This design was run with a modified .lib file in place of the original IHP SG13G2 PDK's. Gate delays, capacitances and power were changed (see the excerpt below), so these are not the results of the original IHP SG13G2. The PDK's .lef, .gds and wire RC files are unchanged.

File: src/rtl/uart_rx_if.sv
`default_nettype none
// +--------------------------------------------------------------------+
// | uart_rx_if : serial line and received-byte handshake for uart_rx   |
// | Revision   : 1.0                                                   |
// +--------------------------------------------------------------------+
interface uart_rx_if;
  logic       rxd;
  logic       rx_ack;
  logic [7:0] rx_data;
  logic       rx_valid;
  logic       frame_err;
  logic       overrun;
  logic       busy;

  modport master (
    output rxd, rx_ack,
    input  rx_data, rx_valid, frame_err, overrun, busy
  );

  modport slave (
    input  rxd, rx_ack,
    output rx_data, rx_valid, frame_err, overrun, busy
  );
endinterface
`default_nettype wire

File: src/rtl/uart_rx.sv
`default_nettype none
// +--------------------------------------------------------------------+
// | uart_rx : 8N1 oversampling UART receiver with valid/ack byte hold  |
// | Revision: 1.0                                                      |
// +--------------------------------------------------------------------+
module uart_rx #(
  parameter int CLKS_PER_BIT = 434
) (
  input  wire logic  clk,
  input  wire logic  rst,
  uart_rx_if.slave   bus
);

  localparam logic [15:0] c_N_LAST = 16'(CLKS_PER_BIT - 1);
  localparam logic [15:0] c_H_LAST = 16'((CLKS_PER_BIT / 2) - 1);

  typedef enum logic [2:0] {
    S_IDLE  = 3'd0,
    S_START = 3'd1,
    S_DATA  = 3'd2,
    S_STOP  = 3'd3,
    S_BREAK = 3'd4
  } state_t;

  state_t      r_state, w_state_nxt;
  logic        r_sync1, r_sync2;
  logic [15:0] r_clk_cnt, w_clk_cnt_nxt;
  logic [2:0]  r_bit_idx, w_bit_idx_nxt;
  logic [7:0]  r_shift, w_shift_nxt;
  logic        w_load, w_ferr;
  logic [7:0]  r_data;
  logic        r_valid, r_ferr, r_ovr, r_busy;
  logic        w_rx_s;

  assign w_rx_s = r_sync2;

  always_comb begin
    w_state_nxt   = r_state;
    w_clk_cnt_nxt = r_clk_cnt + 16'd1;
    w_bit_idx_nxt = r_bit_idx;
    w_shift_nxt   = r_shift;
    w_load        = 1'b0;
    w_ferr        = 1'b0;
    case (r_state)
      S_IDLE: begin
        w_clk_cnt_nxt = '0;
        if (!w_rx_s) w_state_nxt = S_START;
      end
      S_START: begin
        if (r_clk_cnt == c_H_LAST) begin
          w_clk_cnt_nxt = '0;
          w_bit_idx_nxt = '0;
          w_state_nxt   = w_rx_s ? S_IDLE : S_DATA;
        end
      end
      S_DATA: begin
        if (r_clk_cnt == c_N_LAST) begin
          w_clk_cnt_nxt          = '0;
          w_shift_nxt[r_bit_idx] = w_rx_s;
          w_bit_idx_nxt          = r_bit_idx + 3'd1;
          if (r_bit_idx == 3'd7) w_state_nxt = S_STOP;
        end
      end
      S_STOP: begin
        if (r_clk_cnt == c_N_LAST) begin
          w_clk_cnt_nxt = '0;
          if (w_rx_s) begin
            w_load      = 1'b1;
            w_state_nxt = S_IDLE;
          end else begin
            w_ferr      = 1'b1;
            w_state_nxt = S_BREAK;
          end
        end
      end
      S_BREAK: begin
        // Hold here on a stuck-low line so it cannot look like a new start bit
        w_clk_cnt_nxt = '0;
        if (w_rx_s) w_state_nxt = S_IDLE;
      end
      default: begin
        w_clk_cnt_nxt = '0;
        w_state_nxt   = S_IDLE;
      end
    endcase
  end

  always_ff @(posedge clk or posedge rst) begin
    if (rst) begin
      r_sync1   <= 1'b1;
      r_sync2   <= 1'b1;
      r_state   <= S_IDLE;
      r_clk_cnt <= '0;
      r_bit_idx <= '0;
      r_shift   <= '0;
    end else begin
      r_sync1   <= bus.rxd;
      r_sync2   <= r_sync1;
      r_state   <= w_state_nxt;
      r_clk_cnt <= w_clk_cnt_nxt;
      r_bit_idx <= w_bit_idx_nxt;
      r_shift   <= w_shift_nxt;
    end
  end

  always_ff @(posedge clk or posedge rst) begin
    if (rst) begin
      r_data  <= 8'h00;
      r_valid <= 1'b0;
      r_ferr  <= 1'b0;
      r_ovr   <= 1'b0;
      r_busy  <= 1'b0;
    end else begin
      r_ferr <= w_ferr;
      r_ovr  <= w_load & r_valid & ~bus.rx_ack;
      r_busy <= (w_state_nxt != S_IDLE);
      // A load on the same edge as an ack keeps the byte valid
      if (w_load) begin
        r_data  <= r_shift;
        r_valid <= 1'b1;
      end else if (bus.rx_ack && r_valid) begin
        r_valid <= 1'b0;
      end
    end
  end

  assign bus.rx_data   = r_data;
  assign bus.rx_valid  = r_valid;
  assign bus.frame_err = r_ferr;
  assign bus.overrun   = r_ovr;
  assign bus.busy      = r_busy;

endmodule
`default_nettype wire
File: src/flat_wrapper.sv
// flat-port wrapper written by rule: the top's interface ports become plain ports
module uart_rx_flat 
#(
  parameter int CLKS_PER_BIT = 434
)
  (clk, rst, bus_rxd, bus_rx_ack, bus_rx_data, bus_rx_valid, bus_frame_err, bus_overrun, bus_busy);
  uart_rx_if bus_i ();
  input  wire logic clk;
  input  wire logic rst;
  input wire logic [$bits(bus_i.rxd)-1:0] bus_rxd;
  input wire logic [$bits(bus_i.rx_ack)-1:0] bus_rx_ack;
  output wire logic [$bits(bus_i.rx_data)-1:0] bus_rx_data;
  output wire logic [$bits(bus_i.rx_valid)-1:0] bus_rx_valid;
  output wire logic [$bits(bus_i.frame_err)-1:0] bus_frame_err;
  output wire logic [$bits(bus_i.overrun)-1:0] bus_overrun;
  output wire logic [$bits(bus_i.busy)-1:0] bus_busy;
  assign bus_i.rxd = bus_rxd;
  assign bus_i.rx_ack = bus_rx_ack;
  assign bus_rx_data = bus_i.rx_data;
  assign bus_rx_valid = bus_i.rx_valid;
  assign bus_frame_err = bus_i.frame_err;
  assign bus_overrun = bus_i.overrun;
  assign bus_busy = bus_i.busy;
  uart_rx #(.CLKS_PER_BIT(CLKS_PER_BIT)) u_core (.clk(clk), .rst(rst), .bus(bus_i));
endmodule
File: config.mk
export PLATFORM = ihp-sg13g2
export DESIGN_NAME = uart_rx_flat
export DESIGN_NICKNAME = d
export VERILOG_FILES = /design/src/rtl/uart_rx_if.sv /design/src/rtl/uart_rx.sv /design/src/flat_wrapper.sv
export SDC_FILE = /design/constraint.sdc
export NUM_CORES = 1
export LEC_CHECK = 0
export ABC_AREA = 1
export BUFFER_PORTS_ARGS = -buffer_cell sg13g2_buf_2
export CORE_ASPECT_RATIO = 1.2
export CORE_UTILIZATION = 60
export CTS_BUF_LIST = sg13g2_buf_8
export CTS_CLUSTER_DIAMETER = 200
export DETAILED_ROUTE_END_ITERATION = 10
export LIB_FILES = /design/modified/sg13g2_stdcell_typ_1p20V_25C.lib
export PLACE_DENSITY = 0.89
export SKIP_LAST_GASP = 1
export SYNTH_ARGS = -nofsm -noshare
export SYNTH_HDL_FRONTEND = slang
export SYNTH_SLANG_ARGS = --single-unit
export TNS_END_PERCENT = 50
File: constraint.sdc
create_clock -name clk -period 1.2 [get_ports clk]
set_input_delay 0.12 -clock clk [delete_from_list [all_inputs] [get_ports clk]]
set_output_delay 0.12 -clock clk [all_outputs]
set_load 0.01 [all_outputs]
File: ihp-sg13g2_excerpts/config.mk
# From ihp-sg13g2/config.mk (excerpt)
# The design's config.mk overrides what is set with ?=.
export DONT_USE_CELLS += \
sg13g2_lgcp_1 \
sg13g2_sighold \
sg13g2_slgcp_1 \
sg13g2_dfrbp_2
export MIN_ROUTING_LAYER    ?= Metal2
export MAX_ROUTING_LAYER    ?= Metal5
File: ihp-sg13g2_excerpts/tech.lef
# From ihp-sg13g2/lef/sg13g2_tech.lef (excerpt)
LAYER Metal1
  TYPE ROUTING ;
  DIRECTION HORIZONTAL ;
  PITCH 0.42 ;
  WIDTH 0.16 ;
END Metal1
LAYER Metal2
  TYPE ROUTING ;
  DIRECTION VERTICAL ;
  PITCH 0.48 ;
  WIDTH 0.20 ;
END Metal2
LAYER Metal3
  TYPE ROUTING ;
  DIRECTION HORIZONTAL ;
  PITCH 0.42 ;
  WIDTH 0.20 ;
END Metal3
LAYER Metal4
  TYPE ROUTING ;
  DIRECTION VERTICAL ;
  PITCH 0.48 ;
  WIDTH 0.20 ;
END Metal4
LAYER Metal5
  TYPE ROUTING ;
  DIRECTION HORIZONTAL ;
  PITCH 0.42 ;
  WIDTH 0.20 ;
END Metal5
# From ihp-sg13g2/lef/sg13g2_stdcell.lef (excerpt)
SITE CoreSite
  CLASS CORE ;
  SIZE 0.48 BY 3.78 ;
END CoreSite
File: ihp-sg13g2_excerpts/setRC.tcl
# From ihp-sg13g2/setRC.tcl (excerpt)
# Resistance in kohm and capacitance in pF, per um of wire. Final timing uses extracted values instead.
set_layer_rc -layer Metal2 -resistance 2.53519E-03 -capacitance 1.69121E-04
set_layer_rc -layer Metal3 -resistance 1.54329E-03 -capacitance 1.82832E-04
set_layer_rc -layer Metal4 -resistance 6.31424E-04 -capacitance 1.66454E-04
set_layer_rc -layer Metal5 -resistance 6.84051E-04 -capacitance 8.57431E-05
set_wire_rc -signal -resistance 2.07259E-03 -capacitance 1.73072E-04
set_wire_rc -clock -resistance 2.48603E-03 -capacitance 1.44812E-04
File: ihp-sg13g2_excerpts/modified/cells.lib
/* modified .lib (not the original values) */
/* Excerpt of the modified library that the flow read. Cells: for some kinds of gate, the type with
   the most total area after synthesis (run 1). Some cells of the worst setup path after synthesis
   (run 1) are included. Some of that path's arcs have their delay table, with only the index points
   near the path's slews and loads. Further tables are examples, with their first few index points
   only. Other cells, attributes and tables are omitted. */
/* /design/modified/sg13g2_stdcell_typ_1p20V_25C.lib (modified) */
library (sg13g2_stdcell_typ_1p20V_25C) {
  delay_model : table_lookup;
  capacitive_load_unit (1,pf);
  leakage_power_unit : "1pW";
  time_unit : "1ns";
  voltage_unit : "1V";
  input_threshold_pct_fall : 50;
  input_threshold_pct_rise : 50;
  nom_voltage : 1.2;
  output_threshold_pct_fall : 50;
  output_threshold_pct_rise : 50;
  slew_lower_threshold_pct_fall : 20;
  slew_lower_threshold_pct_rise : 20;
  slew_upper_threshold_pct_fall : 80;
  slew_upper_threshold_pct_rise : 80;
  power_lut_template (POWER_7x7ds1) {
    variable_1 : input_transition_time;
    variable_2 : total_output_net_capacitance;
  }
  lu_table_template (TIMING_DELAY_7x7ds1) {
    variable_1 : input_net_transition;
    variable_2 : total_output_net_capacitance;
  }
  power_lut_template (passive_POWER_7x1ds1) {
    variable_1 : input_transition_time;
  }
  cell (sg13g2_a21oi_1) {
    area : 9.072;
    cell_leakage_power : 68.6862;
    pin (Y) {
      direction : "output";
      function : "!((A1*A2)+B1)";
      timing () {
        related_pin : "A1";
        timing_sense : negative_unate;
        timing_type : combinational;
        cell_rise (TIMING_DELAY_7x7ds1) {
          index_1 ("0.0186, 0.0966");
          index_2 ("0.001, 0.0234, 0.039");
          values ( \
            "0.0248624, 0.0947126, 0.14243", \
            "0.0385033, 0.111916, 0.159858" \
          );
        }
      }
    }
    pin (A1) {
      direction : "input";
      capacitance : 0.00280295;
      rise_capacitance : 0.00277691;
      fall_capacitance : 0.00282899;
    }
    pin (A2) {
      direction : "input";
      capacitance : 0.00283603;
      rise_capacitance : 0.00287911;
      fall_capacitance : 0.00279294;
    }
    pin (B1) {
      direction : "input";
      capacitance : 0.00267681;
      rise_capacitance : 0.00274238;
      fall_capacitance : 0.00261124;
    }
  }
  cell (sg13g2_and2_1) {
    area : 9.072;
    cell_leakage_power : 90.8226;
    pin (X) {
      direction : "output";
      function : "(A*B)";
      timing () {
        related_pin : "A";
        timing_sense : positive_unate;
        timing_type : combinational;
        cell_rise (TIMING_DELAY_7x7ds1) {
          index_1 ("0.0186, 0.0966");
          index_2 ("0.001, 0.0234, 0.039");
          values ( \
            "0.0629826, 0.128328, 0.169846", \
            "0.0935628, 0.159833, 0.201278" \
          );
        }
      }
    }
    pin (A) {
      direction : "input";
      capacitance : 0.00185607;
      rise_capacitance : 0.00185739;
      fall_capacitance : 0.00185474;
    }
    pin (B) {
      direction : "input";
      capacitance : 0.00185137;
      rise_capacitance : 0.00189033;
      fall_capacitance : 0.0018124;
    }
  }
  cell (sg13g2_buf_1) {
    area : 7.2576;
    cell_leakage_power : 75.0156;
    pin (X) {
      direction : "output";
      function : "A";
      timing () {
        related_pin : "A";
        timing_sense : positive_unate;
        timing_type : combinational;
        cell_rise (TIMING_DELAY_7x7ds1) {
          index_1 ("0.0186, 0.0966, 0.174");
          index_2 ("0.001, 0.0234");
          values ( \
            "0.0298205, 0.069189", \
            "0.0497846, 0.0895368", \
            "0.0622728, 0.102467" \
          );
        }
      }
    }
    pin (A) {
      direction : "input";
      capacitance : 0.00183335;
      rise_capacitance : 0.00185711;
      fall_capacitance : 0.00180958;
    }
  }
  cell (sg13g2_dfrbpq_1) {
    area : 48.9888;
    cell_leakage_power : 607.514;
    pin (Q) {
      direction : "output";
      function : "IQ";
      timing () {
        related_pin : "CLK";
        timing_sense : non_unate;
        timing_type : rising_edge;
        cell_rise (TIMING_DELAY_7x7ds1) {
          index_1 ("0.0186, 0.0966");
          index_2 ("0.001, 0.0234");
          values ( \
            "0.107855, 0.152874", \
            "0.133779, 0.179194" \
          );
        }
      }
    }
    pin (CLK) {
      direction : "input";
      capacitance : 0.00224344;
      rise_capacitance : 0.00240517;
      fall_capacitance : 0.00205475;
      internal_power () {
        rise_power (passive_POWER_7x1ds1) {
          index_1 ("0.0186, 0.0966");
          values ( \
            "0.00740136, 0.00714254" \
          );
        }
      }
    }
    pin (D) {
      direction : "input";
      capacitance : 0.00114989;
      rise_capacitance : 0.00114172;
      fall_capacitance : 0.00115807;
    }
    pin (RESET_B) {
      direction : "input";
      capacitance : 0.00412019;
      rise_capacitance : 0.00412824;
      fall_capacitance : 0.00411349;
    }
    ff (IQ,IQN) {
      clear : "RESET_B'";
      clocked_on : "CLK";
      next_state : "D";
    }
  }
  cell (sg13g2_inv_1) {
    area : 5.4432;
    cell_leakage_power : 51.6626;
    pin (Y) {
      direction : "output";
      function : "!(A)";
      timing () {
        related_pin : "A";
        timing_sense : negative_unate;
        timing_type : combinational;
        cell_rise (TIMING_DELAY_7x7ds1) {
          index_1 ("0.0186, 0.0966, 0.174");
          index_2 ("0.001, 0.0234");
          values ( \
            "0.0164518, 0.0679175", \
            "0.0318667, 0.101903", \
            "0.0395674, 0.128824" \
          );
        }
      }
      internal_power () {
        related_pin : "A";
        rise_power (POWER_7x7ds1) {
          index_1 ("0.0186, 0.0966, 0.174");
          index_2 ("0.001, 0.0234, 0.039");
          values ( \
            "0.00116914, 0.00150345, 0.00149885", \
            "0.0011688, 0.00131735, 0.00137638", \
            "0.00131008, 0.00127447, 0.00131012" \
          );
        }
      }
    }
    pin (A) {
      direction : "input";
      capacitance : 0.00215059;
      rise_capacitance : 0.0021894;
      fall_capacitance : 0.00211178;
    }
  }
  cell (sg13g2_mux2_1) {
    area : 18.144;
    cell_leakage_power : 251.266;
    pin (X) {
      direction : "output";
      function : "(!S*A0)+(S*A1)";
      timing () {
        related_pin : "A0";
        timing_sense : positive_unate;
        timing_type : combinational;
        cell_rise (TIMING_DELAY_7x7ds1) {
          index_1 ("0.0186, 0.0966");
          index_2 ("0.001, 0.0234, 0.039");
          values ( \
            "0.0699862, 0.132546, 0.171869", \
            "0.101446, 0.1643, 0.203709" \
          );
        }
      }
    }
    pin (A0) {
      direction : "input";
      capacitance : 0.00216883;
      rise_capacitance : 0.00220195;
      fall_capacitance : 0.0021357;
    }
    pin (A1) {
      direction : "input";
      capacitance : 0.00225;
      rise_capacitance : 0.00228298;
      fall_capacitance : 0.00221701;
    }
    pin (S) {
      direction : "input";
      capacitance : 0.00393924;
      rise_capacitance : 0.00397534;
      fall_capacitance : 0.00390314;
    }
  }
  cell (sg13g2_nand2_1) {
    area : 7.2576;
    cell_leakage_power : 48.7474;
    pin (Y) {
      direction : "output";
      function : "!(A*B)";
      timing () {
        related_pin : "A";
        timing_sense : negative_unate;
        timing_type : combinational;
        cell_fall (TIMING_DELAY_7x7ds1) {
          index_1 ("0.0186, 0.0966, 0.174");
          index_2 ("0.001, 0.0234, 0.039");
          values ( \
            "0.0250239, 0.103038, 0.155943", \
            "0.0439329, 0.137447, 0.191047", \
            "0.0545913, 0.166994, 0.224258" \
          );
        }
      }
    }
    pin (A) {
      direction : "input";
      capacitance : 0.00227988;
      rise_capacitance : 0.00231284;
      fall_capacitance : 0.00224693;
    }
    pin (B) {
      direction : "input";
      capacitance : 0.00235271;
      rise_capacitance : 0.00244586;
      fall_capacitance : 0.00225956;
    }
  }
  cell (sg13g2_nand3_1) {
    area : 9.072;
    pin (Y) {
      direction : "output";
      function : "!(A*B*C)";
      timing () {
        related_pin : "C";
        timing_sense : negative_unate;
        timing_type : combinational;
        cell_fall (TIMING_DELAY_7x7ds1) {
          index_1 ("0.0186, 0.0966");
          index_2 ("0.001, 0.0234, 0.039");
          values ( \
            "0.0474354, 0.159786, 0.236918", \
            "0.0688011, 0.185723, 0.263269" \
          );
        }
      }
    }
    pin (A) {
      direction : "input";
      capacitance : 0.00227502;
      rise_capacitance : 0.00230343;
      fall_capacitance : 0.0022466;
    }
    pin (B) {
      direction : "input";
      capacitance : 0.0023775;
      rise_capacitance : 0.00246078;
      fall_capacitance : 0.00229422;
    }
    pin (C) {
      direction : "input";
      capacitance : 0.00235354;
      rise_capacitance : 0.0024492;
      fall_capacitance : 0.00225789;
    }
  }
  cell (sg13g2_nor2_1) {
    area : 7.2576;
    cell_leakage_power : 92.0451;
    pin (Y) {
      direction : "output";
      function : "!(A+B)";
      internal_power () {
        related_pin : "B";
        rise_power (POWER_7x7ds1) {
          index_1 ("0.0186, 0.0966, 0.174");
          index_2 ("0.001, 0.0234");
          values ( \
            "0.00154586, 0.001835", \
            "0.00148813, 0.00165971", \
            "0.00159477, 0.0016444" \
          );
        }
      }
    }
    pin (A) {
      direction : "input";
      capacitance : 0.00249336;
      rise_capacitance : 0.00246999;
      fall_capacitance : 0.00251673;
    }
    pin (B) {
      direction : "input";
      capacitance : 0.00239363;
      rise_capacitance : 0.00245407;
      fall_capacitance : 0.00233318;
    }
  }
  cell (sg13g2_nor2b_2) {
    area : 12.7008;
    pin (Y) {
      direction : "output";
      function : "!(A+!B_N)";
      timing () {
        related_pin : "A";
        timing_sense : negative_unate;
        timing_type : combinational;
        cell_rise (TIMING_DELAY_7x7ds1) {
          index_1 ("0.0186, 0.0966, 0.174");
          index_2 ("0.001, 0.0468, 0.078");
          values ( \
            "0.0288786, 0.156903, 0.241666", \
            "0.048227, 0.190108, 0.275004", \
            "0.058001, 0.221673, 0.307779" \
          );
        }
      }
    }
    pin (A) {
      direction : "input";
      capacitance : 0.00465075;
      rise_capacitance : 0.00477894;
      fall_capacitance : 0.00452257;
    }
    pin (B_N) {
      direction : "input";
      capacitance : 0.00219799;
      rise_capacitance : 0.00223452;
      fall_capacitance : 0.00216145;
    }
  }
  cell (sg13g2_o21ai_1) {
    area : 9.072;
    cell_leakage_power : 122.841;
    pin (Y) {
      direction : "output";
      function : "!((A1+A2)*B1)";
      timing () {
        related_pin : "A1";
        timing_sense : negative_unate;
        timing_type : combinational;
        cell_rise (TIMING_DELAY_7x7ds1) {
          index_1 ("0.0186, 0.0966");
          index_2 ("0.001, 0.0234, 0.039");
          values ( \
            "0.0561469, 0.187847, 0.278027", \
            "0.0800926, 0.215067, 0.305484" \
          );
        }
      }
    }
    pin (A1) {
      direction : "input";
      capacitance : 0.00316926;
      rise_capacitance : 0.00325633;
      fall_capacitance : 0.00308218;
    }
    pin (A2) {
      direction : "input";
      capacitance : 0.00314016;
      rise_capacitance : 0.00331589;
      fall_capacitance : 0.00296444;
    }
    pin (B1) {
      direction : "input";
      capacitance : 0.00301705;
      rise_capacitance : 0.00310164;
      fall_capacitance : 0.00293246;
    }
  }
}
(results with the modified .lib)
Word-level counts from Yosys, hierarchy flattened
Cells that the tools add are included.
{"block": "op_classes", "add_sub_neg": 2, "n_lt_le_gt_ge": 2, "n_eq_ne": 9, "mux": 26, "bitwise": 3, "reduce_logical": 9}
{"cell": "two-way mux 16 bit", "count": 2}
{"cell": "one-hot mux 16 bit (2 select lines)", "count": 1}
{"cell": "two-way mux 3 bit", "count": 9}
{"cell": "adder 16 x 1 -> 16 bit (second input constant)", "count": 1}
{"cell": "== test 16 x 8 -> 1 bit (second input constant)", "count": 1}
{"cell": "== test 16 x 9 -> 1 bit (second input constant)", "count": 1}
{"cell": "one-hot mux 3 bit (5 select lines)", "count": 1}
{"cell": "two-way mux 1 bit", "count": 9}
{"cell": "bitwise mux 8 bit", "count": 1}
{"cell": "== test 3 x 2 -> 1 bit (second input constant)", "count": 2}
{"cell": "== test 3 bit (second input constant)", "count": 2}
{"cell": "one-hot mux 3 bit (2 select lines)", "count": 1}
{"cell": "less-than comparator 3 x 4 -> 1 bit (second input constant)", "count": 1}
{"cell": "inequality test 2 x 1 -> 1 bit (second input constant)", "count": 2}
{"cell": "nonzero test 2 bit", "count": 2}
{"cell": "adder 3 x 1 -> 3 bit (second input constant)", "count": 1}
{"cell": "demux 1 bit (select 3 bit)", "count": 1}
{"cell": "== test 3 x 1 -> 1 bit (second input constant)", "count": 1}
{"cell": "greater-or-equal comparator 3 x 1 -> 1 bit (second input constant)", "count": 1}
{"cell": "logical NOT 3 bit", "count": 1}
{"cell": "AND reduction 3 bit", "count": 1}
{"cell": "nonzero test 3 bit", "count": 1}
{"cell": "AND 1 bit", "count": 2}
{"cell": "logical AND 1 bit", "count": 2}
{"cell": "other kinds (4)", "count": 4}
{"block": "word_totals", "ff_bits": 44, "out_inout_bits": 12}

Longest topological paths before layout
Gate-level depths: netlist (run 1).
{"block": "depth", "ltp_word": 5, "depth_mapped": 12}

Worst setup path after synthesis (run 1)
OpenSTA, ideal clock, no wires.
{"block": "synth_path", "path_kind": "register to register", "from": "register u_core.r_clk_cnt[0]", "to": "register u_core.r_clk_cnt[14]", "arrival_ns": 0.842, "required_ns": 1.122, "setup_slack_ns": 0.280, "path_stages_with_launch": 11, "path_buffers": 0, "period_less_slack_ns": 0.920, "path_cell_list": "dfrbpq_1 -> nand3_1 -> nor2b_2 -> nand4_1 -> nor2b_2 -> nand4_1 -> nor3_2 -> nand2_1 -> a21oi_1 -> nand2_1 -> inv_1"}
{"block": "synth_via", "elab_chain_len": 3}
{"item": "start, declared", "line": "uart_rx.sv:27", "source": "logic [15:0] r_clk_cnt, w_clk_cnt_nxt;"}
{"item": "start signal, assigned", "line": "uart_rx.sv:100", "source": "r_clk_cnt <= w_clk_cnt_nxt;"}
{"item": "adder 16 x 1 -> 16 bit (tied with other cells)", "line": "uart_rx.sv:39", "source": "w_clk_cnt_nxt = r_clk_cnt + 16'd1;"}
{"item": "two-way mux 16 bit (on tied branches)", "line": "uart_rx.sv:50, uart_rx.sv:57, uart_rx.sv:65"}
{"item": "one-hot mux 16 bit (2 select lines) *", "line": "uart_rx.sv:44", "source": "case (r_state)"}
{"item": "net u_core.w_clk_cnt_nxt[14]", "line": "uart_rx.sv:27"}
Mark *: on every way through the listed nets, which the timed path passes. The rest lies on a longest branch.
A chain may end at the register's enable or synchronous reset.

Worst setup path after layout (run 1)
Same ends and word-level chain as after synthesis.

Use of the excerpt's cells after synthesis (run 1)
{"cell": "dfrbpq_1", "count": 44, "total_area_um2": 2155.5}
{"cell": "nor2_1", "count": 37, "total_area_um2": 268.5}
{"cell": "inv_1", "count": 36, "total_area_um2": 196.0}
{"cell": "mux2_1", "count": 8, "total_area_um2": 145.2}
{"cell": "nand2_1", "count": 20, "total_area_um2": 145.2}
{"cell": "a21oi_1", "count": 14, "total_area_um2": 127.0}
{"cell": "o21ai_1", "count": 12, "total_area_um2": 108.9}
{"cell": "nand3_1", "count": 6, "total_area_um2": 54.4}
{"cell": "nor2b_2", "count": 2, "total_area_um2": 25.4}
{"cell": "buf_1", "count": 2, "total_area_um2": 14.5}
{"cell": "and2_1", "count": 1, "total_area_um2": 9.1}
{"cell": "types not in the excerpt (9)", "count": 35, "total_area_um2": 357.4}
{"cell": "all cells", "count": 217, "total_area_um2": 3607.0}

Cell delays on the worst setup path before layout (run 1)
OpenSTA, ideal clock, no wires.
{"block": "synth_path_start", "path_kind": "register to register", "launch_clock_arrival_ns": 0.0000}
{"cell": "dfrbpq_1", "arc": "CLK -> Q", "edge_in_out": "rise -> rise", "input_transition_ns": 0.0000, "load_pF": 0.0120, "arc_delay_ns": 0.1238, "t_out_ns": 0.1238}
{"cell": "nand3_1", "arc": "C -> Y", "edge_in_out": "rise -> fall", "input_transition_ns": 0.0410, "load_pF": 0.0068, "arc_delay_ns": 0.0828, "t_out_ns": 0.2066}
{"cell": "nor2b_2", "arc": "A -> Y", "edge_in_out": "fall -> rise", "input_transition_ns": 0.0680, "load_pF": 0.0095, "arc_delay_ns": 0.0665, "t_out_ns": 0.2731}
{"cell": "nand4_1", "arc": "A -> Y", "edge_in_out": "rise -> fall", "input_transition_ns": 0.0612, "load_pF": 0.0066, "arc_delay_ns": 0.0975, "t_out_ns": 0.3706}
{"cell": "nor2b_2", "arc": "A -> Y", "edge_in_out": "fall -> rise", "input_transition_ns": 0.0950, "load_pF": 0.0090, "arc_delay_ns": 0.0727, "t_out_ns": 0.4433}
{"cell": "nand4_1", "arc": "A -> Y", "edge_in_out": "rise -> fall", "input_transition_ns": 0.0640, "load_pF": 0.0119, "arc_delay_ns": 0.1340, "t_out_ns": 0.5772}
{"cell": "nor3_2", "arc": "C -> Y", "edge_in_out": "fall -> rise", "input_transition_ns": 0.1393, "load_pF": 0.0132, "arc_delay_ns": 0.1282, "t_out_ns": 0.7054}
{"cell": "nand2_1", "arc": "A -> Y", "edge_in_out": "rise -> fall", "input_transition_ns": 0.1248, "load_pF": 0.0028, "arc_delay_ns": 0.0560, "t_out_ns": 0.7615}
{"cell": "a21oi_1", "arc": "A1 -> Y", "edge_in_out": "fall -> rise", "input_transition_ns": 0.0400, "load_pF": 0.0023, "arc_delay_ns": 0.0328, "t_out_ns": 0.7942}
{"cell": "nand2_1", "arc": "A -> Y", "edge_in_out": "rise -> fall", "input_transition_ns": 0.0255, "load_pF": 0.0021, "arc_delay_ns": 0.0306, "t_out_ns": 0.8248}
{"cell": "inv_1", "arc": "A -> Y", "edge_in_out": "fall -> rise", "input_transition_ns": 0.0221, "load_pF": 0.0011, "arc_delay_ns": 0.0175, "t_out_ns": 0.8423}
{"block": "synth_path_end", "arrival_ns": 0.8423, "required_ns": 1.1222, "setup_slack_ns": 0.2799}

(results with the modified .lib)
==> reports/results.md, run 1 <==
• number of buffers created by CTS: 9
• insertion delay to the later sink of the worst-skew pair: 0.09 ns
• final cell count without fillers: 255
• largest stage delay on the critical path: 0.14 ns
• standard cell core area: 5830 sq um
• detailed-route DRC error count: 0
• post-detailed-placement cell area: 3800 sq um
• sequential cell area fraction in the yosys report: 59.8%
• library cells used by synthesis: 20
• worst hold-check path type: in2reg
• net count after synthesis: 221
• synthesized flop and latch total: 44
• final critical-path share of the clock period: 88.6%
• beginning of the worst register-to-register path: u_core.r_clk_cnt[0]
• Pleak: 96.8 nW
• Port Buffers: 15
• slowest stage cell on the critical path: dfrbpq_1
• Clock transition at path regs: 0.02 ns
• final weighted congestion in routability-driven placement: 0.436
• floorplan die height: 120 microns
• power density relative to cell area: 599 nW/um^2
• post-route cell area: 4050 sq um
• Syn. warnings: 1
• Setup WS post-layout: 0.136 ns
• aggregate routed wire length: 5.37 mm
• required time at the worst-slack endpoint: 1.21 ns
• tap cells: 0
• final hold vios: 0
• Inst Count DP: 240
• Final min period: 1.06 ns
• area growth from synthesis to final layout: 12.3%
• Least-Margin Pin Slew: 0.226 ns
• fin. max-slew vios: 0
• number of max-fanout violations in the final report: 0
• skew final: 0.00207 ns
• DRT iter0 DRCs: 119
• number of iterations in the first detailed-routing pass: 4
• Setup Viol. Count Final: 0
• ys flop type: dfrbpq_1
• initial antenna violation count: 0
• Worst Path Max Fanout: 5
• GRT Residual Overflow: 0
• vias in the first global route: 1515
• cell breakdown of the critical path: nand3_1 > nor2b_2 > nand4_1 > nor2b_2 > nand4_1 > buf_2 > nor3_2 > nand2_1 > a21oi_1 > nand2_1 > inv_1
• cts hold-fix bufs: 0
• timing startpoint of the critical path: u_core.r_clk_cnt[0]
• IO Pins: 16
• clock root buffer: buf_8
• worst setup path category: reg2reg
• fraction of post-synthesis cell area in the top cell type by area: 59.8%
• source of the worst hold timing path: bus_rxd
• Cell Rows: 22
• CTS Buffer Depth: 2
• most area-hungry cell type in the Yosys netlist: dfrbpq_1
• proportion of layout cells with a drive suffix above 1: 11.4%
• post-DP HPWL: 4.06 mm
• Antenna Nets Post-Route: 0
• effective utilization at floorplan: 61.9%
• nets: 257
• worst max-slew margin expressed relative to the limit: 91.0%
• filler cell count in the final layout: 270
• critical path data arrival time: 1.08 ns
• max frequency: 940 MHz
• Final Total Pwr: 0.00243 W
• Routed wire per std cell: 21.1 microns
• Die Outline Area: 12700 sq um
• total number of vias: 1517
• TritonCTS clock tree: built
• Mapped Avg Cell Area: 16.6 sq um
• post-synthesis instance area: 3610 sq um
• largest vdd supply drop: 3460 uV
• combined buffer and inverter count along the critical path: 2
• routed via count divided by cell count: 5.95
• kind of capture point of the worst setup path: flop
• RSZ-0062 raised after global routing: true
• status: completed
• number of sinks driven by the clock tree: 44
• startpoint types: flop
• global-route wire length before repair: 8.93 mm
• htree depth: 3
• die width: 106 microns
• Largest delay share family, worst path: simple AND/OR/NAND/NOR gates
• All-Layer GR Usage: 6.53%
• count of maximum capacitance violations: 0
• pre-CTS WS: 0.143 ns
• top post-synthesis cells by area: dfrbpq_1, nor2_1, inv_1
• largest net degree at the start of global routing: 9
• Synth Instances: 217
• number of diodes: 0
==> cells in the mapped netlist (2+ instances only) <==
cell type,n
nor4_1,4
nand2b_1,3
mux2_1,8
nor2b_2,2
buf_1,2
o21ai_1,12
nor2_1,37
nand4_1,9
nor2b_1,2
nand3b_1,2
inv_1,36
nand2_1,20
nor3_1,12
a21oi_1,14
nand3_1,6
dfrbpq_1,44
==> final cells by class <==
cell class              instances  area, sq um  area share (%)
repair buffers                 27          225            5.55
clock buffers                   9          212            5.24
clock inverters                 4         21.8           0.537
multi-input cells             134         1230            30.5
inverters                      37          203            5.02
flip-flops and latches         44         2160            53.2
==> flip-flops by register name (all words and copies together), names as in the netlist <==
name,count
u_core.bus.busy,1
u_core.bus.frame_err,1
u_core.bus.overrun,1
u_core.bus.rx_data,8
u_core.bus.rx_valid,1
u_core.r_bit_idx,3
u_core.r_clk_cnt,16
u_core.r_shift,8
u_core.r_state,3
u_core.r_sync1,1
u_core.r_sync2,1
==> final timing paths <==
kind / to / slack [ns] / cells past startpoint
hold reg to reg: u_core.r_sync2 / 0.13 / 0
setup reg to reg: u_core.r_clk_cnt[14] / 0.14 / 11
setup / recovery: u_core.r_clk_cnt[14] / 0.14 / 11
hold / removal: u_core.r_sync1 / 0.10 / 2
max in group asynchronous: u_core.bus.frame_err / 0.69 / 4
min in group asynchronous: u_core.r_sync1 / 0.24 / 2
==> cell usage in the layout (no fill, tap or decap) <==
| cell type | Yosys | final |
|---|---|---|
| dfrbpq_1 | 44 | 44 |
| inv_1 | 36 | 40 |
| nor2_1 | 37 | 37 |
| nand2_1 | 20 | 20 |
| buf_2 | 0 | 16 |
| a21oi_1 | 14 | 14 |
| nor3_1 | 12 | 12 |
| o21ai_1 | 12 | 12 |
| buf_1 | 2 | 11 |
| nand4_1 | 9 | 9 |
| buf_8 | 0 | 9 |
| mux2_1 | 8 | 8 |
| nand3_1 | 6 | 6 |
| nor4_1 | 4 | 4 |
| nand2b_1 | 3 | 3 |
| nand3b_1 | 2 | 2 |
| nor2b_2 | 2 | 2 |
| nor2b_1 | 2 | 2 |
| nor3_2 | 1 | 1 |
| inv_2 | 1 | 1 |
| and2_1 | 1 | 1 |
| a21o_1 | 1 | 1 |
==> logic make-up after synthesis <==
| family | after synthesis | synth area share (%) |
|---|---|---|
| buf+inv | 39 | 6.04 |
| compound gates | 27 | 6.89 |
| simple gates | 99 | 23.3 |
| flops | 44 | 59.8 |
| mux | 8 | 4.02 |
==> power breakdown <==
group	switching, W	total [W]	internal (W)
clock	0.000308	0.000812	0.000505
combinational	0.0000980	0.000148	0.0000501
sequential	0.0000511	0.00147	0.00142
==> timing repair <==
action | in CTS | in global routing
resized for setup | 0 | 0
endpoints found under the setup margin | 0 | 5
setup buffers | 0 | 2
==> through the flow <==
step | utilization [%] | setup TNS (ns) | hold slack (ns)
6_report | 69.5 | 0 | 0.101
3_5_place_dp | 65.2 | 0 | 0.134
3_3_place_gp | 65.2 | 0 | 0.130
5_1_grt | 69.5 | -0.0513 | 0.0965
2_1_floorplan | - | 0 | 0.125
4_1_cts | 69.2 | 0 | 0.0978
==> routing by layer <==
metal | wire [microns] | GRT usage (%)
Metal2 | 3200 | 18.7
Metal3 | 1980 | 8.52
Metal4 | 189 | 0.154
Metal5 | 0 | 0
Power figures use the tool's default switching activity.
==> inputs of run 2 (changes only) <==
CELL_PAD_IN_SITES_DETAIL_PLACEMENT = 0   (was default)
CELL_PAD_IN_SITES_GLOBAL_PLACEMENT = 1   (was default)
CORE_UTILIZATION = 48   (was 60)
PLACE_DENSITY = 0.88   (was 0.89)
(results with the modified .lib)
==> run 2 against run 1 <==
  * Sequential power about the same
  * Clock skew about the same
  * Critical endpoint unchanged
  * Largest cell class unchanged
  * Critical path depth unchanged
  * Critical path type unchanged
==> reports/results.md, run 2 (synthesized netlist as in run 1, its figures left out) <==
• sequential power share: 60.4%, about the same
• most common library cell in the layout ignoring fill and taps: dfrbpq_1
• Least-Margin Pin Slew: 0.161 ns, -0.0645 ns
• RSZ-0062 raised after global routing: false
• Setup WS post-layout: 0.164 ns, +0.0277 ns
• insertion delay to the later sink of the worst-skew pair: 0.09 ns, about the same
• final cell count without fillers: 256, +0.39%
• max frequency: 965 MHz, +2.7%
• skew final: 0.00192 ns, -0.000147 ns
• Gate power share: 5.8%, -0.3 points
• nets: 258, +0.39%
• CTS Buffer Depth: 2, unchanged
• All-Layer GR Usage: 4.97%, -1.6 points
• initial antenna violation count: 0, unchanged
• global-route wire length before repair: 8.27 mm, -7.4%
• tap cells: 0, unchanged
• post-route worst hold slack: 0.0964 ns, -0.00465 ns
• Clock transition at path regs: 0.02 ns, about the same
• Inst Count DP: 242, +0.83%
• detailed-route DRC error count: 0, unchanged
• Port Buffers: 15, unchanged
• kind of capture point of the worst setup path: flop
• Sum Neg Setup Slack: 0 ns, unchanged
• cts hold-fix bufs: 0, unchanged
• area growth from synthesis to final layout: 12.6%
• filler cell count in the final layout: 382, +41%
• power density relative to cell area: 598 nW/um^2, -0.14%
• number of buffers created by CTS: 9, unchanged
• Routed wire per std cell: 19.3 microns, -8.3%
• proportion of layout cells with a drive suffix above 1: 11.7%, +0.35 points
• count of maximum capacitance violations: 0, unchanged
• IO Pins: 16, unchanged
• startpoint types: flop
• largest net degree at the start of global routing: 9, unchanged
• status: completed
• commonest cells after routing, fill and taps aside: dfrbpq_1, inv_1, nor2_1
• number of max-fanout violations in the final report: 0, unchanged
• worst max-slew margin expressed relative to the limit: 93.6%, +2.6 points
• final weighted congestion in routability-driven placement: 0.436, unchanged
• largest vdd supply drop: 7310 uV, +110%
• required time at the worst-slack endpoint: 1.22 ns, about the same
• TritonCTS clock tree: built
• net switching share of the total power: 18.9%, +0.025 points
• routed via count divided by cell count: 5.74, -3.5%
• most flop-heavy register: u_core.r_clk_cnt
• Cell Rows: 24, +9.1%
• htree depth: 3, unchanged
• vias in the first global route: 1443, -4.8%
• Final Total Pwr: 0.00243 W, about the same
• DRT iter0 DRCs: 80, -33%
• total of cells resized after clock tree synthesis: 0, unchanged
• standard cell core area: 7140 sq um, +23%
• GRT Residual Overflow: 0, unchanged
• max reg flops: 16, unchanged
• post-DP HPWL: 3.72 mm, -8.3%
• fin. max-slew vios: 0, unchanged
• worst hold-check path type: in2reg
• clock root buffer: buf_8
• final hold vios: 0, unchanged
• die width: 114 microns, +7.9%
• worst setup path category: reg2reg
• number of iterations in the first detailed-routing pass: 4, unchanged
• aggregate routed wire length: 4.94 mm, -8.0%
• switching component of the power: 0.000458 W, +0.21%
• total number of vias: 1470, -3.1%
• Antenna Nets Post-Route: 0, unchanged
• Final min period: 1.04 ns, -0.0277 ns
• Setup Viol. Count Final: 0, unchanged
• pre-CTS WS: 0.152 ns, +0.00943 ns
• number of diodes: 0, unchanged
• floorplan die height: 130 microns, +8.4%
• clock network fraction of design power: 33.7%, +0.2 points
• P_int: 0.00197 W, about the same
• number of sinks driven by the clock tree: 44, unchanged
• Die Outline Area: 14800 sq um, +17%
• Pleak: 144 nW, +49%
• critical path data arrival time: 1.05 ns, -0.03 ns
• # Post-CTS Setup Buffers: 0, unchanged
• effective utilization at floorplan: 50.5%, -11 points
• final critical-path share of the clock period: 86.3%, -2.3 points
• Worst Path Max Fanout: 5, unchanged
[run 2: changes by cell type in the layout (fill, tap and decap cells not counted), sizes merged]
cell / change
buf: +1
[run 2: routing by layer]
metal	part of all wire, %	track usage, %	routed length [microns]
Metal3	41	7.60	2030
Metal2	56	12.7	2780
Metal5	0	0	0
Metal4	2.6	0	130
[run 2: area by class of cell]
cell class,instances,area [sq um],area share (%)
repair buffers,28,234,5.76
flip-flops and latches,44,2160,53.1
clock inverters,4,21.8,0.536
clock buffers,9,212,5.23
inverters,37,203,5.00
multi-input cells,134,1230,30.4
[run 2: worst paths after layout]
check | startpoint | endpoint | slack (ns) | depth (start not counted)
min in group asynchronous | rst | u_core.r_bit_idx[2] | 0.25 | 2
max | u_core.r_clk_cnt[0] | u_core.r_clk_cnt[14] | 0.16 | 11
max in group asynchronous | rst | u_core.bus.frame_err | 0.73 | 4
min | bus_rxd | u_core.r_sync1 | 0.1 | 2
min reg2reg | u_core.r_sync1 | u_core.r_sync2 | 0.13 | 0
max reg2reg | u_core.r_clk_cnt[0] | u_core.r_clk_cnt[14] | 0.16 | 11
[run 2: worst max-delay path, cell delays in order (launching register included)]
cell      delay [ns]
dfrbpq_1        0.14
nand3_1         0.09
nor2b_2         0.08
nand4_1         0.12
nor2b_2         0.09
nand4_1         0.11
buf_2           0.07
nor3_2          0.11
nand2_1         0.06
a21oi_1         0.04
nand2_1         0.03
inv_1           0.02
[run 2: power groups by stage]
stage	clock network, W	logic [W]	registers [W]
finish	0.000820	0.000142	0.00147
global route	0.000901	0.000169	0.00147
CTS	0.000836	0.000146	0.00147
detailed placement	0	0.000145	0.00147
global placement	0	0.000146	0.00147
floorplan	0	0.000102	0.00146
[run 2: metrics by stage]
| stage | instance area [sq um] | utilization [%] |
|---|---|---|
| 6_report | 4060 | 56.9 |
| 5_1_grt | 4060 | 56.9 |
| 4_1_cts | 4050 | 56.7 |
| 3_5_place_dp | 3820 | 53.5 |
| 3_3_place_gp | 3820 | 53.5 |
| 2_1_floorplan | 3610 | - |
==> inputs of run 3 (changes only) <==
BUFFER_PORTS_ARGS = -buffer_cell sg13g2_buf_4   (was -buffer_cell sg13g2_buf_2)
RECOVER_POWER = 50   (was default)
SETUP_SLACK_MARGIN = 0.1   (was default)
(results with the modified .lib)
==> run 3 against run 2 <==
  * Critical path depth unchanged
  * Non-clock buffer count rose by 7
  * First-iteration DRC count rose by 28%
  * Largest cell class unchanged
  * Largest power group unchanged
==> reports/results.md, run 3 (synthesized netlist as in run 1, its figures left out) <==
• tap cells: 0, unchanged
• DRT iter0 DRCs: 102, +28%
• All-Layer GR Usage: 4.96%, -0.0069 points
• IO Pins: 16, unchanged
• critical path data arrival time: 1.00 ns, -0.05 ns
• effective utilization at floorplan: 50.5%, unchanged
• htree depth: 3, unchanged
• source of the worst hold timing path: bus_rx_ack
• number of iterations in the first detailed-routing pass: 4, unchanged
• Port Buffers: 15, unchanged
• insertion delay to the later sink of the worst-skew pair: 0.09 ns, about the same
• Inst Count DP: 244, +0.83%
• initial antenna violation count: 0, unchanged
• largest stage delay on the critical path: 0.14 ns, about the same
• required time at the worst-slack endpoint: 1.21 ns, about the same
• slowest stage cell on the critical path: dfrbpq_1
• Final min period: 0.989 ns, -0.0470 ns
• end of the worst register-to-register path: u_core.r_clk_cnt[15]
• filler cell count in the final layout: 381, -0.26%
• max frequency: 1010 MHz, +4.8%
• global-route wire length before repair: 8.39 mm, +1.5%
• cell breakdown of the critical path: nand3_1 > nor2b_2 > nand4_1 > buf_1 > nor2b_2 > nand4_1 > buf_1 > nor2b_1 > nand4_1 > nand2_1 > a21oi_1
• most flop-heavy register: u_core.r_clk_cnt
• status: completed
• cell count of the worst hold path: 2, unchanged
• area growth from synthesis to final layout: 14.1%
• standard cell core area: 7140 sq um, unchanged
• number of max-fanout violations in the final report: 0, unchanged
• number of diodes: 0, unchanged
• max reg flops: 16, unchanged
• Pleak: 142 nW, -1.3%
• clock root buffer: buf_8
• Setup Viol. Count Final: 0, unchanged
• Hold Path Sink: u_core.bus.overrun
• largest vdd supply drop: 4590 uV, -37%
• post-DP HPWL: 3.92 mm, +5.4%
• startpoint types: flop
• worst max-slew margin expressed relative to the limit: 94.1%, +0.55 points
• post-detailed-placement cell area: 3910 sq um, +2.5%
• post-layout utilization of the core: 57.6%, +0.79 points
• reg2reg path depth: 11, unchanged
• clock network fraction of design power: 33.3%, -0.4 points
• power density relative to cell area: 587 nW/um^2, -1.8%
• Die Outline Area: 14800 sq um, unchanged
• total number of vias: 1538, +4.6%
• number of buffers created by CTS: 9, unchanged
• cts hold-fix bufs: 0, unchanged
• worst hold-check path type: in2reg
• GRT Residual Overflow: 0, unchanged
• routed via count divided by cell count: 5.85, +1.8%
• library cell appearing most often on the critical path: nand4_1
• most common library cell in the layout ignoring fill and taps: dfrbpq_1
• Sum Neg Setup Slack: 0 ns, unchanged
• proportion of layout cells with a drive suffix above 1: 6.08%, -5.6 points
• CTS Buffer Depth: 2, unchanged
• commonest cells after routing, fill and taps aside: dfrbpq_1, inv_1, nor2_1
• R2R Setup Slk: 0.21 ns, +0.05 ns
• final cell count without fillers: 263, +2.7%
• Worst Path Max Fanout: 5, unchanged
• aggregate routed wire length: 5.02 mm, +1.6%
• skew final: 0.00160 ns, -0.000317 ns
• net switching share of the total power: 18.4%, -0.40 points
• Routed wire per std cell: 19.1 microns, -1.1%
• switching component of the power: 0.000446 W, -2.6%
• nets: 265, +2.7%
• final critical-path share of the clock period: 82.4%, -3.9 points
• sequential power share: 60.7%, +0.3 points
• count of maximum capacitance violations: 0, unchanged
• Cell Rows: 24, unchanged
• largest net degree at the start of global routing: 9, unchanged
• kind of capture point of the worst setup path: flop
• vias in the first global route: 1475, +2.2%
• beginning of the worst register-to-register path: u_core.r_clk_cnt[0]
• detailed-route DRC error count: 0, unchanged
• worst setup path category: reg2reg
• combined buffer and inverter count along the critical path: 2, unchanged
• number of sinks driven by the clock tree: 44, unchanged
• fin. max-slew vios: 0, unchanged
• Largest delay share family, worst path: simple AND/OR/NAND/NOR gates
• Antenna Nets Post-Route: 0, unchanged
• Least-Margin Pin Slew: 0.148 ns, -0.0138 ns
• Gate power share: 6.0%, +0.2 points
• Clock transition at path regs: 0.02 ns, about the same
• final hold vios: 0, unchanged
• floorplan die height: 130 microns, unchanged
• die width: 114 microns, unchanged
• TritonCTS clock tree: built
• RSZ-0062 raised after global routing: false
• final weighted congestion in routability-driven placement: 0.436, unchanged
• P_int: 0.00197 W, about the same
• post-route cell area: 4120 sq um, +1.4%
[run 3: cell types whose count changed in the layout (fill, tap and decap cells not counted), sizes merged]
cell         delta
dlygate4sd2     +3
buf             +4
[run 3: cell type report]
cell class / count / area, sq um / share of cell area (%)
inverter: 37 / 203 / 4.94
sequential: 44 / 2160 / 52.4
clock inverter: 4 / 21.8 / 0.529
timing repair buffer: 35 / 283 / 6.88
multi-input combinational: 134 / 1240 / 30.1
clock buffer: 9 / 212 / 5.16
[run 3: metrics by stage]
stage	power (W)	hold WS, ns	worst slack, ns
3_5_place_dp	0.00162	0.127	0.146
4_1_cts	0.00245	0.102	0.134
6_report	0.00242	0.124	0.211
2_1_floorplan	0.00156	0.125	0.280
3_3_place_gp	0.00162	0.127	0.193
5_1_grt	0.00254	0.124	0.113
[run 3: what timing repair did]
| action | in CTS | in global routing |
|---|---|---|
| setup endpoints to repair | 0 | 10 |
| resized for setup | 0 | 2 |
| setup buffers | 0 | 6 |
[run 3: power by group through the flow]
stage	sequential (W)	clock, W	combinational (W)
detailed placement	0.00147	0	0.000150
global route	0.00148	0.000892	0.000173
finish	0.00147	0.000805	0.000146
CTS	0.00147	0.000830	0.000152
global placement	0.00147	0	0.000151
floorplan	0.00146	0	0.000102
[run 3: worst max-delay path by stage]
stage,startpoint,to,slack (ns),cells past startpoint
after global routing,u_core.r_clk_cnt[0],u_core.r_clk_cnt[15],0.11,11
after floorplan,u_core.r_clk_cnt[0],u_core.r_clk_cnt[14],0.28,10
after detailed placement,u_core.r_clk_cnt[0],u_core.r_clk_cnt[15],0.15,9
final,u_core.r_clk_cnt[0],u_core.r_clk_cnt[15],0.21,11
after CTS,u_core.r_clk_cnt[0],u_core.r_clk_cnt[15],0.13,9
after global placement,u_core.r_clk_cnt[1],u_core.r_clk_cnt[14],0.19,10
[run 3: layer usage]
metal,GRT usage [%],share of wire [%],vias to the layer above,wire length [microns]
Metal5,0,0,-,0
Metal4,0,1.6,0,80
Metal3,7.41,41,21,2080
Metal2,12.9,57,681,2860
Metal1,-,-,836,-
